`src/rtl/piso_mux_serializer_pkg.sv`:
```
// Shared types and constants for the byte-to-serial PISO serializer.
// Holds the FSM encoding and the bit-order dependent select helper.
package piso_mux_serializer_pkg;

  localparam int DATA_W = 8;
  localparam int SEL_W  = 3;

  localparam logic [SEL_W-1:0] LAST_IDX = SEL_W'(DATA_W - 1);

  typedef enum logic {
    IDLE  = 1'b0,
    SHIFT = 1'b1
  } state_t;

  // Maps the accepted-bit count onto the mux select for the chosen bit order.
  function automatic logic [SEL_W-1:0] bit_sel(input logic lsb_first,
                                               input logic [SEL_W-1:0] cnt);
    return lsb_first ? cnt : (LAST_IDX - cnt);
  endfunction

endpackage

```
`src/rtl/piso_mux_serializer_mux.sv`:
```
// 8-to-1 bit multiplexer: picks I[sel] onto mux_op, purely combinational.
module mux_8x1
  import piso_mux_serializer_pkg::*;
(
  output logic              mux_op,
  input  logic [DATA_W-1:0] I,
  input  logic [SEL_W-1:0]  sel
);

  assign mux_op = I[sel];

endmodule

```
`src/rtl/piso_mux_serializer.sv`:
```
// Parallel-in serial-out serializer: latches a byte, then walks a mux select
// across it one accepted bit at a time, with back-to-back reload at the last bit.
module piso_mux_serializer
  import piso_mux_serializer_pkg::*;
#(
  parameter int LSB_FIRST = 1
) (
  input  logic              clk,
  input  logic              rst_n,
  input  logic [DATA_W-1:0] in_data,
  input  logic              in_valid,
  output logic              in_ready,
  output logic [SEL_W-1:0]  sel,
  output logic              out_bit,
  output logic              out_valid,
  input  logic              out_ready,
  output logic              done,
  output logic              busy
);

  // Handshakes: a transfer happens on a rising edge where valid && ready are both
  // high; valid never depends on ready, and only out_ready -> in_ready is combinational.

  state_t              r_state;
  state_t              w_state_nxt;
  logic [SEL_W-1:0]    r_cnt;
  logic [SEL_W-1:0]    w_cnt_nxt;
  logic [DATA_W-1:0]   r_data_q;
  logic [DATA_W-1:0]   w_data_nxt;
  logic                r_done;
  logic                w_done_nxt;
  logic                w_last;
  logic                w_bit_acc;
  logic                w_load;
  logic [SEL_W-1:0]    w_sel;
  logic                w_mux_op;

  assign w_last    = (r_cnt == LAST_IDX);
  assign w_bit_acc = (r_state == SHIFT) && out_ready;
  assign in_ready  = (r_state == IDLE) || ((r_state == SHIFT) && w_last && out_ready);
  assign w_load    = in_valid && in_ready;
  assign w_sel     = bit_sel(LSB_FIRST != 0, r_cnt);

  always_comb begin
    w_state_nxt = r_state;
    w_cnt_nxt   = r_cnt;
    w_data_nxt  = r_data_q;
    w_done_nxt  = 1'b0;
    if (r_state == IDLE) begin
      if (w_load) begin
        w_state_nxt = SHIFT;
        w_cnt_nxt   = '0;
        w_data_nxt  = in_data;
      end
    end else if (w_bit_acc) begin
      if (!w_last) begin
        w_cnt_nxt = r_cnt + 1'b1;
      end else begin
        // Last bit leaves: either reload without a bubble or fall back to IDLE.
        w_done_nxt = 1'b1;
        w_cnt_nxt  = '0;
        if (w_load) begin
          w_data_nxt = in_data;
        end else begin
          w_state_nxt = IDLE;
        end
      end
    end
  end

  always_ff @(posedge clk or negedge rst_n) begin
    if (!rst_n) begin
      r_state  <= IDLE;
      r_cnt    <= '0;
      r_data_q <= '0;
      r_done   <= 1'b0;
    end else begin
      r_state  <= w_state_nxt;
      r_cnt    <= w_cnt_nxt;
      r_data_q <= w_data_nxt;
      r_done   <= w_done_nxt;
    end
  end

  mux_8x1 u_mux (
    .mux_op (w_mux_op),
    .I      (r_data_q),
    .sel    (w_sel)
  );

  assign sel       = w_sel;
  assign out_bit   = w_mux_op;
  assign out_valid = (r_state == SHIFT);
  assign busy      = (r_state == SHIFT);
  assign done      = r_done;

endmodule

```
`config.mk`:
```
export PLATFORM = ihp-sg13g2
export DESIGN_NAME = piso_mux_serializer
export DESIGN_NICKNAME = d
export VERILOG_FILES = /design/src/rtl/piso_mux_serializer_pkg.sv /design/src/rtl/piso_mux_serializer_mux.sv /design/src/rtl/piso_mux_serializer.sv
export SDC_FILE = /design/constraint.sdc
export NUM_CORES = 1
export LEC_CHECK = 0
export ABC_AREA = 1
export BUFFER_PORTS_ARGS = -buffer_cell sg13g2_buf_1
export CAP_MARGIN = 10
export CORE_AREA = 20 20 83 86
export CTS_BUF_LIST = sg13g2_buf_2
export CTS_CLUSTER_DIAMETER = 80
export DETAILED_ROUTE_END_ITERATION = 6
export DIE_AREA = 0 0 103 106
export PLACE_DENSITY = 0.61
export SKIP_LAST_GASP = 1
export SYNTH_ARGS = -nofsm -noshare
export SYNTH_HDL_FRONTEND = slang
export SYNTH_SLANG_ARGS = --single-unit
```
`constraint.sdc`:
```
create_clock -name clk -period 0.8 [get_ports clk]
set_input_delay 0.12 -clock clk [delete_from_list [all_inputs] [get_ports clk]]
set_output_delay 0.12 -clock clk [all_outputs]
set_load 0.02 [all_outputs]
```
==> key figures, run 1 <==
Floorplanning
  • Initial core utilization: a little under a third
  • Core area: 3770 µm²
  • Total die area: 10900 µm²
  • I/O pins: 20
  • Core Rows: 16
  • Die Ht: 106 µm
  • TAP cells: 0
  • Die W: just over 100 µm

Layout
  • Post-route insts no fill: 117
  • Antenna cell count: 0
  • Reg area: 644 µm²
  • Share of cells above drive strength 1: 29.9%
  • Post-layout nets: 130
  • Multi-input logic area: 492 µm²
  • Area growth, synth to finish: 35.8%
  • Fillers: 245
  • Util after Layout: 42.7%

Synthesis
  • Syn avg cell area: about 15 µm²
  • Ys Warns: 1
  • Synth area leader: dfrbpq_1
  • Post-synth cell types: 17
  • Top cell type's share of synthesized area: 53.7%
  • Post-Synthesis Cells: 78
  • Complex-gate fraction of the synthesized area: 6.12%
  • Largest family of logic cells by synthesized area: simple AND/OR/NAND/NOR gates
  • Synth top area cells: dfrbpq_1, nand2_1, nand3_1, nand2_2, nor2_1
  • Sequential area share after synthesis: 53.7%
  • Post-Syn Nets: 90
  • #FFs+latches synth: 13
  • Xor/xnor cell area share of the yosys netlist: 0%
  • Post-Syn Area: 1190 µm²
  • Post-synthesis mux area share: 0%
  • Post-synthesis simple-gate area fraction: 32.6%

Routing
  • DRT Wirelength: ~2.5 mm
  • Drt pass-1 iters: 2
  • Initial DRC Count: 50
  • Avg Vias per Cell: 5.21
  • Antenna Nets Post-Route: 0
  • DRC Markers: 0
  • Vias: 609
  • Routed wire per std cell: 21.6 µm

Power and ir drop
  • Part of the power in registers: 52.0%
  • Pwr/cell area: 1690 nW/µm²
  • Internal power: 1900 µW
  • Net Sw Frac: 30.3%
  • Leak: around 0.14 µW
  • Maximum vdd drop: 8.33 mV
  • Combinational power share: between 40% and 50%
  • Psw: 824 µW
  • Clock Power Share: under 10%
  • Post-layout total power: 2720 µW

STA
  • Clock Skew: 0.00576 ns
  • Minimum clock period: 0.993 ns
  • RSZ-0062 raised after global routing: yes
  • Fin. Hold Viols: 0
  • Fin Hold WS: approximately 0.10 ns
  • Max Slew Vio Count: 0
  • Fmax: 1.01 GHz
  • Worst rel slew slack: 93.9%
  • Max-fanout violation count: 0
  • Final setup fails: 10
  • Final Worst Setup Slack: -0.193 ns
  • Total negative slack: -1.28 ns
  • Crit share post-route: 124%
  • Slew @ Worst Pin: roughly 0.15 ns

Global route
  • Global-route wire length before repair: about 4.1 mm
  • Global Route Metal2 Usage: between 8 and 9%
  • Total global routing overflow: 0
  • Gr busiest metal: Metal2
  • Metal4 Use GR: 0%
  • Vias in the first global route: around 670
  • GR Util All Layers: 3.44%
  • Metal3 Track Usage GR: between 5 and 6%
  • Largest net degree at the start of global routing: 9
  • Initial antenna violation count: 0

Run status
  • Failing checks: negative setup slack
  • Status: complete, but fails checks

Critical path
  • Critical R2R Capture: r_data_q[6]$_DFFE_PN0P_
  • Crit Path Max Fanout: 6
  • Cell Chain, Critical Path: buf_2 -> nor2_1 -> o21ai_1 -> nand2_1 -> nand2_1 -> buf_2
  • Kind of start point of the critical path: register
  • Reg-to-reg critical path startpoint: sel[2]$_DFFE_PN0P_
  • Crit path kind: register to primary output
  • Cells on worst reg2reg path: 8
  • Slowest cell on the critical path: dfrbpq_2
  • WP data required: 0.68 ns
  • CP Data Arrival Time: just under 0.9 ns
  • Crit. End Element: primary output
  • Reg2Reg Setup Slack: -0.13 ns
  • Worst path max stage delay: about 0.25 ns

Placement
  • Dpl hpwl: 1.93 mm
  • Placed cells: 103
  • I/O Buffers: 19
  • RePlAce Congestion: around 0.50

Clocking
  • CTS tree: done
  • CTS root buf: buf_2
  • H-tree lvl count: 1
  • CTS max path bufs: 2
  • Clock transition at path regs: ~0.080 ns
  • Num CTS Buffers: 3
  • CTS Sinks: 13
  • Clock Latency Late Sink: 0.18 ns

Run
  • Max_cap viols: 0

Hold path
  • Hold path endpoint: r_data_q[7]$_DFFE_PN0P_
  • Hold path depth: 3
  • Hold Path Class: input pin to register
  • Hold path start: in_data[7]
==> stage by stage <==
stage | setup slack (ns) | area (µm²)
3_3_place_gp | -0.0324 | 1370
6_report | -0.193 | 1610
5_1_grt | -0.292 | 1610
4_1_cts | -0.185 | 1500
2_1_floorplan | 0.0401 | 1190
3_5_place_dp | -0.0414 | 1370
==> area by class of cell <==
| cell class | count | area share [%] |
|---|---|---|
| multi-input cells | 54 | 30.5 |
| flip-flops and latches | 13 | 40.0 |
| clock inverters | 1 | 0.338 |
| clock buffers | 3 | 1.69 |
| repair buffers | 38 | 24.3 |
| inverters | 8 | 3.15 |
==> power by group through the flow <==
stage / clock network (µW) / registers, µW / logic (µW)
3_5_place_dp: 0 / 1410 / 774
3_3_place_gp: 0 / 1410 / 764
6_report: 219 / 1410 / 1090
2_1_floorplan: 0 / 1430 / 472
4_1_cts: 224 / 1400 / 921
5_1_grt: 246 / 1440 / 1220
==> how the worst max path moves through the flow <==
| stage | start | to | slack [ns] |
|---|---|---|---|
| floorplan | sel[0]$_DFFE_PN0P_ | r_data_q[0]$_DFFE_PN0P_ | 0.04 |
| global placement | sel[2]$_DFFE_PN0P_ | out_bit | -0.03 |
| detailed placement | sel[2]$_DFFE_PN0P_ | out_bit | -0.04 |
| CTS | sel[2]$_DFFE_PN0P_ | out_bit | -0.18 |
| global route | sel[2]$_DFFE_PN0P_ | out_bit | -0.29 |
| finish | sel[2]$_DFFE_PN0P_ | out_bit | -0.19 |
==> cell families (layout without fill, tap and decap cells) <==
family | count (synthesis) | count (layout)
AND/OR/NAND/NOR | 46 | 46
buffers and inverters | 11 | 50
AO/OA/AOI/OAI | 8 | 8
flip-flops | 13 | 13
==> per-layer routing <==
| metal | part of all wire (%) | routed length [µm] |
|---|---|---|
| Metal2 | 54 | 1370 |
| Metal4 | 0.20 | 5 |
| Metal5 | 0 | 0 |
| Metal3 | 45 | 1150 |
==> critical path, delay by kind of cell (launching register included) <==
kind	cells	cell delay, ns
AOI/OAI and AO/OA	1	0.10
buffers and inverters	2	0.20
DFF	1	0.25
and+or+nand+nor	3	0.16
==> sequential cells by signal, indices dropped and copies added, names as in the netlist <==
signal,count
done,1
sel,3
busy,1
r_data_q,8
==> cells in the mapped netlist (all sizes together) <==
master and number:
nor3 1, nand3 9, nand2 25, nand2b 1, o21ai 5, nor2 7
nand3b 1, a21oi 3, nor4 1, inv 8, buf 3, nor2b 1
dfrbpq 13
==> what timing repair did <==
action                                  in CTS  in global routing
endpoints found under the setup margin      10                 11
gates resized for setup                     12                 11
hold endpoints to repair                     0                  0
hold buffers                                 0                  0
setup buffers                                5                  5
pin swaps                                    0                  4
==> cells in the final DEF, fill, tap and decap left out <==
cell	n
a21oi_1	3
buf_1	25
buf_2	9
buf_4	1
buf_8	6
dfrbpq_1	9
dfrbpq_2	4
inv_1	7
inv_2	1
inv_4	1
nand2_1	14
nand2_2	11
nand2b_1	1
nand3_1	9
nand3b_1	1
nor2_1	7
nor2b_2	1
nor3_1	1
nor4_2	1
o21ai_1	5
(Power assumes the default switching activity.)
==> run 2: changes to the inputs <==
--- a/config.mk
+++ b/config.mk
@@ -13,7 +13,7 @@
 export CTS_CLUSTER_DIAMETER = 80
 export DETAILED_ROUTE_END_ITERATION = 6
 export DIE_AREA = 0 0 103 106
-export PLACE_DENSITY = 0.61
+export PLACE_DENSITY_LB_ADDON = 0.1
 export SKIP_LAST_GASP = 1
 export SYNTH_ARGS = -nofsm -noshare
 export SYNTH_HDL_FRONTEND = slang
==> key figures, run 2 (synthesis gave the netlist of run 1 again) <==
Run status
  • Status: complete, but fails checks
  • Failing checks: negative setup slack

Routing
  • Initial DRC Count: 46
  • WL Metal2: 1.38 mm
  • DRT Wirelength: roughly 2.6 mm
  • Metal4 Wirelength: 43 µm
  • Vias: 614
  • Drt pass-1 iters: 3
  • DRC Markers: 0
  • Avg Vias per Cell: 5.25
  • Antenna Nets Post-Route: 0
  • Routed wl Metal3: roughly 1.2 mm
  • Routed wire per std cell: 22.5 µm
  • Top routing layer in use: Metal4

STA
  • Fin. Hold Viols: 0
  • Final Worst Setup Slack: -0.192 ns
  • Max Slew Vio Count: 0
  • Max-fanout violation count: 0
  • Crit share post-route: 124%
  • Final setup fails: 11
  • Slew @ Worst Pin: 0.198 ns
  • Fmax: just over 1 GHz
  • Minimum clock period: 0.992 ns
  • RSZ-0062 raised after global routing: yes
  • Total negative slack: -1.06 ns
  • Clock Skew: ~0.0033 ns
  • Worst rel slew slack: between 90 and 100%

Power and ir drop
  • Clock Power Share: 8.0%
  • Part of the power in registers: about 52%
  • Pwr/cell area: around 1700 nW/µm²
  • Internal power: 1870 µW
  • Combinational power share: 40.3%
  • Leak: around 0.14 µW
  • Net Sw Frac: 31.2%
  • Psw: 849 µW
  • Maximum vdd drop: 11.5 mV

Global route
  • Total global routing overflow: 0
  • Largest net degree at the start of global routing: 9
  • Vias in the first global route: 631
  • Initial antenna violation count: 0
  • GR Util All Layers: under 10%
  • Global-route wire length before repair: 4.00 mm

Critical path
  • Crit. End Element: primary output
  • CP Data Arrival Time: 0.87 ns
  • Slowest cell on the critical path: dfrbpq_2
  • WP data required: 0.68 ns
  • CP delay by family, top: flip-flops
  • Kind of start point of the critical path: register
  • Crit path kind: register to primary output
  • Crit Path Max Fanout: 7
  • Worst path max stage delay: 0.25 ns
  • Cell mode on critical path: nand2_1
  • Cell Chain, Critical Path: inv_4 -> nand2b_1 -> nand3_1 -> o21ai_1 -> nand2_1 -> nand2_1 -> buf_2
  • Worst Path Buf+Inv: 2
  • Reg2Reg Setup Slack: -0.11 ns

Floorplanning
  • Die W: 103 µm
  • Initial core utilization: 31.4%
  • Total die area: 10900 µm²
  • Core Rows: 16
  • I/O pins: 20
  • Die Ht: 106 µm
  • Core area: 3770 µm²
  • TAP cells: 0

Placement
  • I/O Buffers: 19
  • Dpl hpwl: between 1.5 and 2 mm
  • Post-Place Setup Slack: -0.0273 ns
  • Placed cells: 102
  • RePlAce Congestion: 0.493

Clocking
  • CTS max path bufs: 2
  • CTS Sinks: 13
  • Clock Latency Late Sink: between 0.15 and 0.2 ns
  • Post-CTS Hold Buffers: 0
  • H-tree lvl count: 1
  • CTS tree: done
  • Num CTS Buffers: 3
  • Clock transition at path regs: 0.08 ns
  • CTS root buf: buf_2

Layout
  • Share of cells above drive strength 1: roughly 33%
  • Util after Layout: 43.2%
  • Most frequent cells in the layout: buf_1, nand2_2, nand3_1, nand2_1, dfrbpq_1
  • Antenna cell count: 0
  • Biggest register: r_data_q
  • Max reg flops: 8
  • Commonest non-fill, non-tap cell in the layout: buf_1
  • Post-layout nets: 130
  • Post-route insts no fill: 117
  • Area growth, synth to finish: 37.5%

Run
  • Max_cap viols: 0

Hold path
  • Hold Path Class: input pin to register
run 2: cell count changes in the layout (fill, tap and decap cells not counted):
cell     before  now
buf_16        0    1
buf_1        25   28
nor2_1        7    6
buf_4         1    0
buf_2         9    8
inv_1         7    6
buf_8         6    4
inv_2         1    2
nand2_1      14    9
nand2_2      11   16
nor2_2        0    1
run 2: power groups by stage:
stage	Clock, µW	Sequential [µW]	Combinational (µW)
finish	218	1400	1100
global route	248	1430	1210
CTS	228	1400	986
detailed placement	0	1400	777
global placement	0	1400	765
floorplan	0	1430	472
run 2: worst reg2reg max path: cells and delay by family, from the launching register on:
kind                   cells  stage delay [ns]
buffers and inverters      2             0.19
flip-flops                 1             0.25
AND/OR/NAND/NOR            6             0.37
run 2: routing by layer:
metal | up-vias | track usage, %
Metal1 | 334 | -
Metal2 | 268 | 9.01
Metal3 | 12 | 5.46
Metal4 | 0 | 0
Metal5 | - | 0
run 2: metrics by stage:
| step | hold WS (ns) | cell area [µm²] | total power (µW) |
|---|---|---|---|
| floorplan | 0.217 | 1190 | 1910 |
| global placement | 0.278 | 1380 | 2170 |
| detailed placement | 0.279 | 1380 | 2180 |
| CTS | 0.0972 | 1550 | 2610 |
| global route | 0.0925 | 1630 | 2890 |
| finish | 0.105 | 1630 | 2720 |
run 2: worst paths after layout:
| kind | from | end | cells past startpoint |
|---|---|---|---|
| max | sel[2]$_DFFE_PN0P_ | out_bit | 7 |
| min | in_data[5] | r_data_q[5]$_DFFE_PN0P_ | 3 |
| max reg2reg | sel[2]$_DFFE_PN0P_ | r_data_q[3]$_DFFE_PN0P_ | 8 |
| min reg2reg | r_data_q[0]$_DFFE_PN0P_ | r_data_q[0]$_DFFE_PN0P_ | 2 |
| max in group asynchronous | rst_n | r_data_q[5]$_DFFE_PN0P_ | 2 |
| min in group asynchronous | rst_n | sel[1]$_DFFE_PN0P_ | 1 |
run 2: repair_timing:
action                                 CTS  global route
endpoints found under the hold margin    0             0
setup endpoints to repair               10            13
pin swaps                                0             2
setup buffers                            9             2
resized for setup                       14            11
run 2: cell type report:
class | instances | area (µm²)
Fill cell | 245 | 2140
Multi-Input combinational cell | 54 | 513
Inverter | 8 | 52.6
Timing Repair Buffer | 38 | 388
Sequential cell | 13 | 644
Clock buffer | 3 | 27.2
Clock inverter | 1 | 5.44
==> run 3: changes to the inputs <==
--- a/config.mk
+++ b/config.mk
@@ -8,6 +8,8 @@
 export ABC_AREA = 1
 export BUFFER_PORTS_ARGS = -buffer_cell sg13g2_buf_1
 export CAP_MARGIN = 10
+export CELL_PAD_IN_SITES_DETAIL_PLACEMENT = 1
+export CELL_PAD_IN_SITES_GLOBAL_PLACEMENT = 2
 export CORE_AREA = 20 20 83 86
 export CTS_BUF_LIST = sg13g2_buf_2
 export CTS_CLUSTER_DIAMETER = 80
==> key figures, run 3 (synthesis gave the netlist of run 1 again) <==
STA
  • Worst rel slew slack: between 90% and 100%
  • Fin Hold WS: roughly 0.11 ns
  • Minimum clock period: 0.971 ns
  • Fmax: 1.03 GHz
  • Final Worst Setup Slack: -0.171 ns
  • Total negative slack: -1.25 ns
  • Clock Skew: 0.000980 ns
  • Max-fanout violation count: 0
  • Crit share post-route: 121%
  • Fin. Hold Viols: 0
  • Max Slew Vio Count: 0
  • Slew @ Worst Pin: 0.193 ns
  • RSZ-0062 raised after global routing: yes
  • Final setup fails: 10

Power and ir drop
  • Maximum vdd drop: about 12 mV
  • Internal power: roughly 1900 µW
  • Clock Power Share: ~8.0%
  • Net Sw Frac: ~30%
  • Psw: 814 µW
  • Pwr/cell area: approximately 1700 nW/µm²
  • Combinational power share: 39.0%
  • Part of the power in registers: 53.0%
  • Leak: 0.133 µW

Clocking
  • Clock transition at path regs: 0.08 ns
  • CTS tree: done
  • CTS max path bufs: 2
  • Clock Latency Late Sink: 0.17 ns
  • Num CTS Buffers: 3
  • H-tree lvl count: 1
  • CTS Sinks: 13
  • Post-CTS Hold Buffers: 0
  • CTS root buf: buf_2

Routing
  • Initial DRC Count: 24
  • Avg Vias per Cell: about 5
  • Vias: 589
  • Routed wire per std cell: 22.6 µm
  • DRT Wirelength: 2.62 mm
  • Antenna Nets Post-Route: 0
  • DRC Markers: 0
  • Drt pass-1 iters: 2

Run status
  • Status: complete, but fails checks
  • Failing checks: negative setup slack

Placement
  • Dpl hpwl: 1.98 mm
  • I/O Buffers: 19
  • RePlAce Congestion: ~0.50

Critical path
  • Reg-to-reg critical path startpoint: sel[1]$_DFFE_PN0P_
  • Slowest cell on the critical path: dfrbpq_2
  • Cell Chain, Critical Path: nand2_2 -> nor2b_2 -> nand2_2 -> nand2_2 -> buf_8 -> nand2_2 -> buf_1 -> nand2_1 -> nand2_1
  • WP data required: 0.87 ns
  • CP Data Arrival Time: about 1.0 ns
  • Worst path max stage delay: 0.25 ns
  • Crit. End Element: register
  • CP delay by family, top: simple AND/OR/NAND/NOR gates
  • Crit path kind: register to register
  • Crit Path Max Fanout: 7
  • Cell mode on critical path: nand2_2
  • Kind of start point of the critical path: register
  • Worst setup startpoint: sel[1]$_DFFE_PN0P_
  • Worst Path Buf+Inv: 2

Floorplanning
  • Core Rows: 16
  • TAP cells: 0
  • Core area: 3770 µm²
  • Die W: 103 µm
  • Initial core utilization: between 30% and 40%
  • I/O pins: 20
  • Die Ht: 106 µm
  • Total die area: 10900 µm²

Global route
  • Global-route wire length before repair: 4.01 mm
  • Total global routing overflow: 0
  • Initial antenna violation count: 0
  • Largest net degree at the start of global routing: 9
  • Vias in the first global route: 625
  • GR Util All Layers: 3.44%

Run
  • Max_cap viols: 0

Layout
  • Util after Layout: 42.8%
  • Post-layout nets: 129
  • Max reg flops: 8
  • Reg area: approximately 640 µm²
  • Multi-input logic area: between 500 and 600 µm²
  • Biggest register: r_data_q
  • Area growth, synth to finish: 36.2%
  • Share of cells above drive strength 1: between 30% and 40%
  • Antenna cell count: 0
  • Most frequent cells in the layout: buf_1, nand2_2, nand2_1
  • Fillers: around 280
  • Commonest non-fill, non-tap cell in the layout: buf_1

Hold path
  • Hold path start: in_data[7]
  • Hold Path Class: input pin to register
==> run 3: stage by stage <==
| step | cells | total power, µW | instance area [µm²] | setup slack [ns] |
|---|---|---|---|---|
| after detailed placement | 103 | 2190 | 1380 | -0.0135 |
| after CTS | 112 | 2580 | 1530 | -0.166 |
| final | 116 | 2670 | 1620 | -0.171 |
| after global placement | 103 | 2200 | 1380 | -0.0446 |
| after floorplan | 78 | 1910 | 1190 | 0.0401 |
| after global routing | 116 | 2860 | 1620 | -0.262 |
==> run 3: timing repair <==
action | in CTS | in global routing
setup endpoints to repair | 9 | 14
setup buffers | 5 | 4
resized for setup | 15 | 7
pin swaps | 1 | 3
==> run 3: per-layer routing <==
layer   share of wire [%]  global-route usage (%)  vias to the layer above  routed length (µm)
Metal5                  0                       0                        -                   0
Metal4               0.23                       0                        0                   6
Metal1                  -                       -                      336                   -
Metal3                 43                    5.17                        2                1110
Metal2                 57                    9.20                      251                1500
==> run 3: worst reg2reg max path, stage delays in order, from the launching register on <==
cell	delay [ns]
dfrbpq_2	0.25
nand2_2	0.07
nor2b_2	0.05
nand2_2	0.06
nand2_2	0.06
buf_8	0.08
nand2_2	0.11
buf_1	0.10
nand2_1	0.04
nand2_1	0.05
==> run 3: worst paths after layout <==
| path | end | slack (ns) | depth (start not counted) |
|---|---|---|---|
| max in group asynchronous | r_data_q[5]$_DFFE_PN0P_ | 0.41 | 2 |
| max reg2reg | r_data_q[3]$_DFFE_PN0P_ | -0.17 | 9 |
| max | r_data_q[3]$_DFFE_PN0P_ | -0.17 | 9 |
| min reg2reg | r_data_q[4]$_DFFE_PN0P_ | 0.30 | 2 |
| min in group asynchronous | sel[1]$_DFFE_PN0P_ | 0.27 | 1 |
| min | r_data_q[7]$_DFFE_PN0P_ | 0.11 | 3 |
==> run 3: area by class of cell <==
class                      instances  share of cell area (%)
sequential                        13                    39.8
multi-input combinational         54                    31.1
timing repair buffer              37                    23.8
inverter                           8                    3.25
clock buffer                       3                    1.68
clock inverter                     1                   0.337
==> run 3: power groups by stage <==
| stage | clock (µW) | sequential [µW] | combinational (µW) |
|---|---|---|---|
| after floorplan | 0 | 1430 | 472 |
| final | 213 | 1420 | 1040 |
| after global routing | 247 | 1450 | 1160 |
| after CTS | 221 | 1410 | 946 |
| after global placement | 0 | 1400 | 800 |
| after detailed placement | 0 | 1400 | 787 |
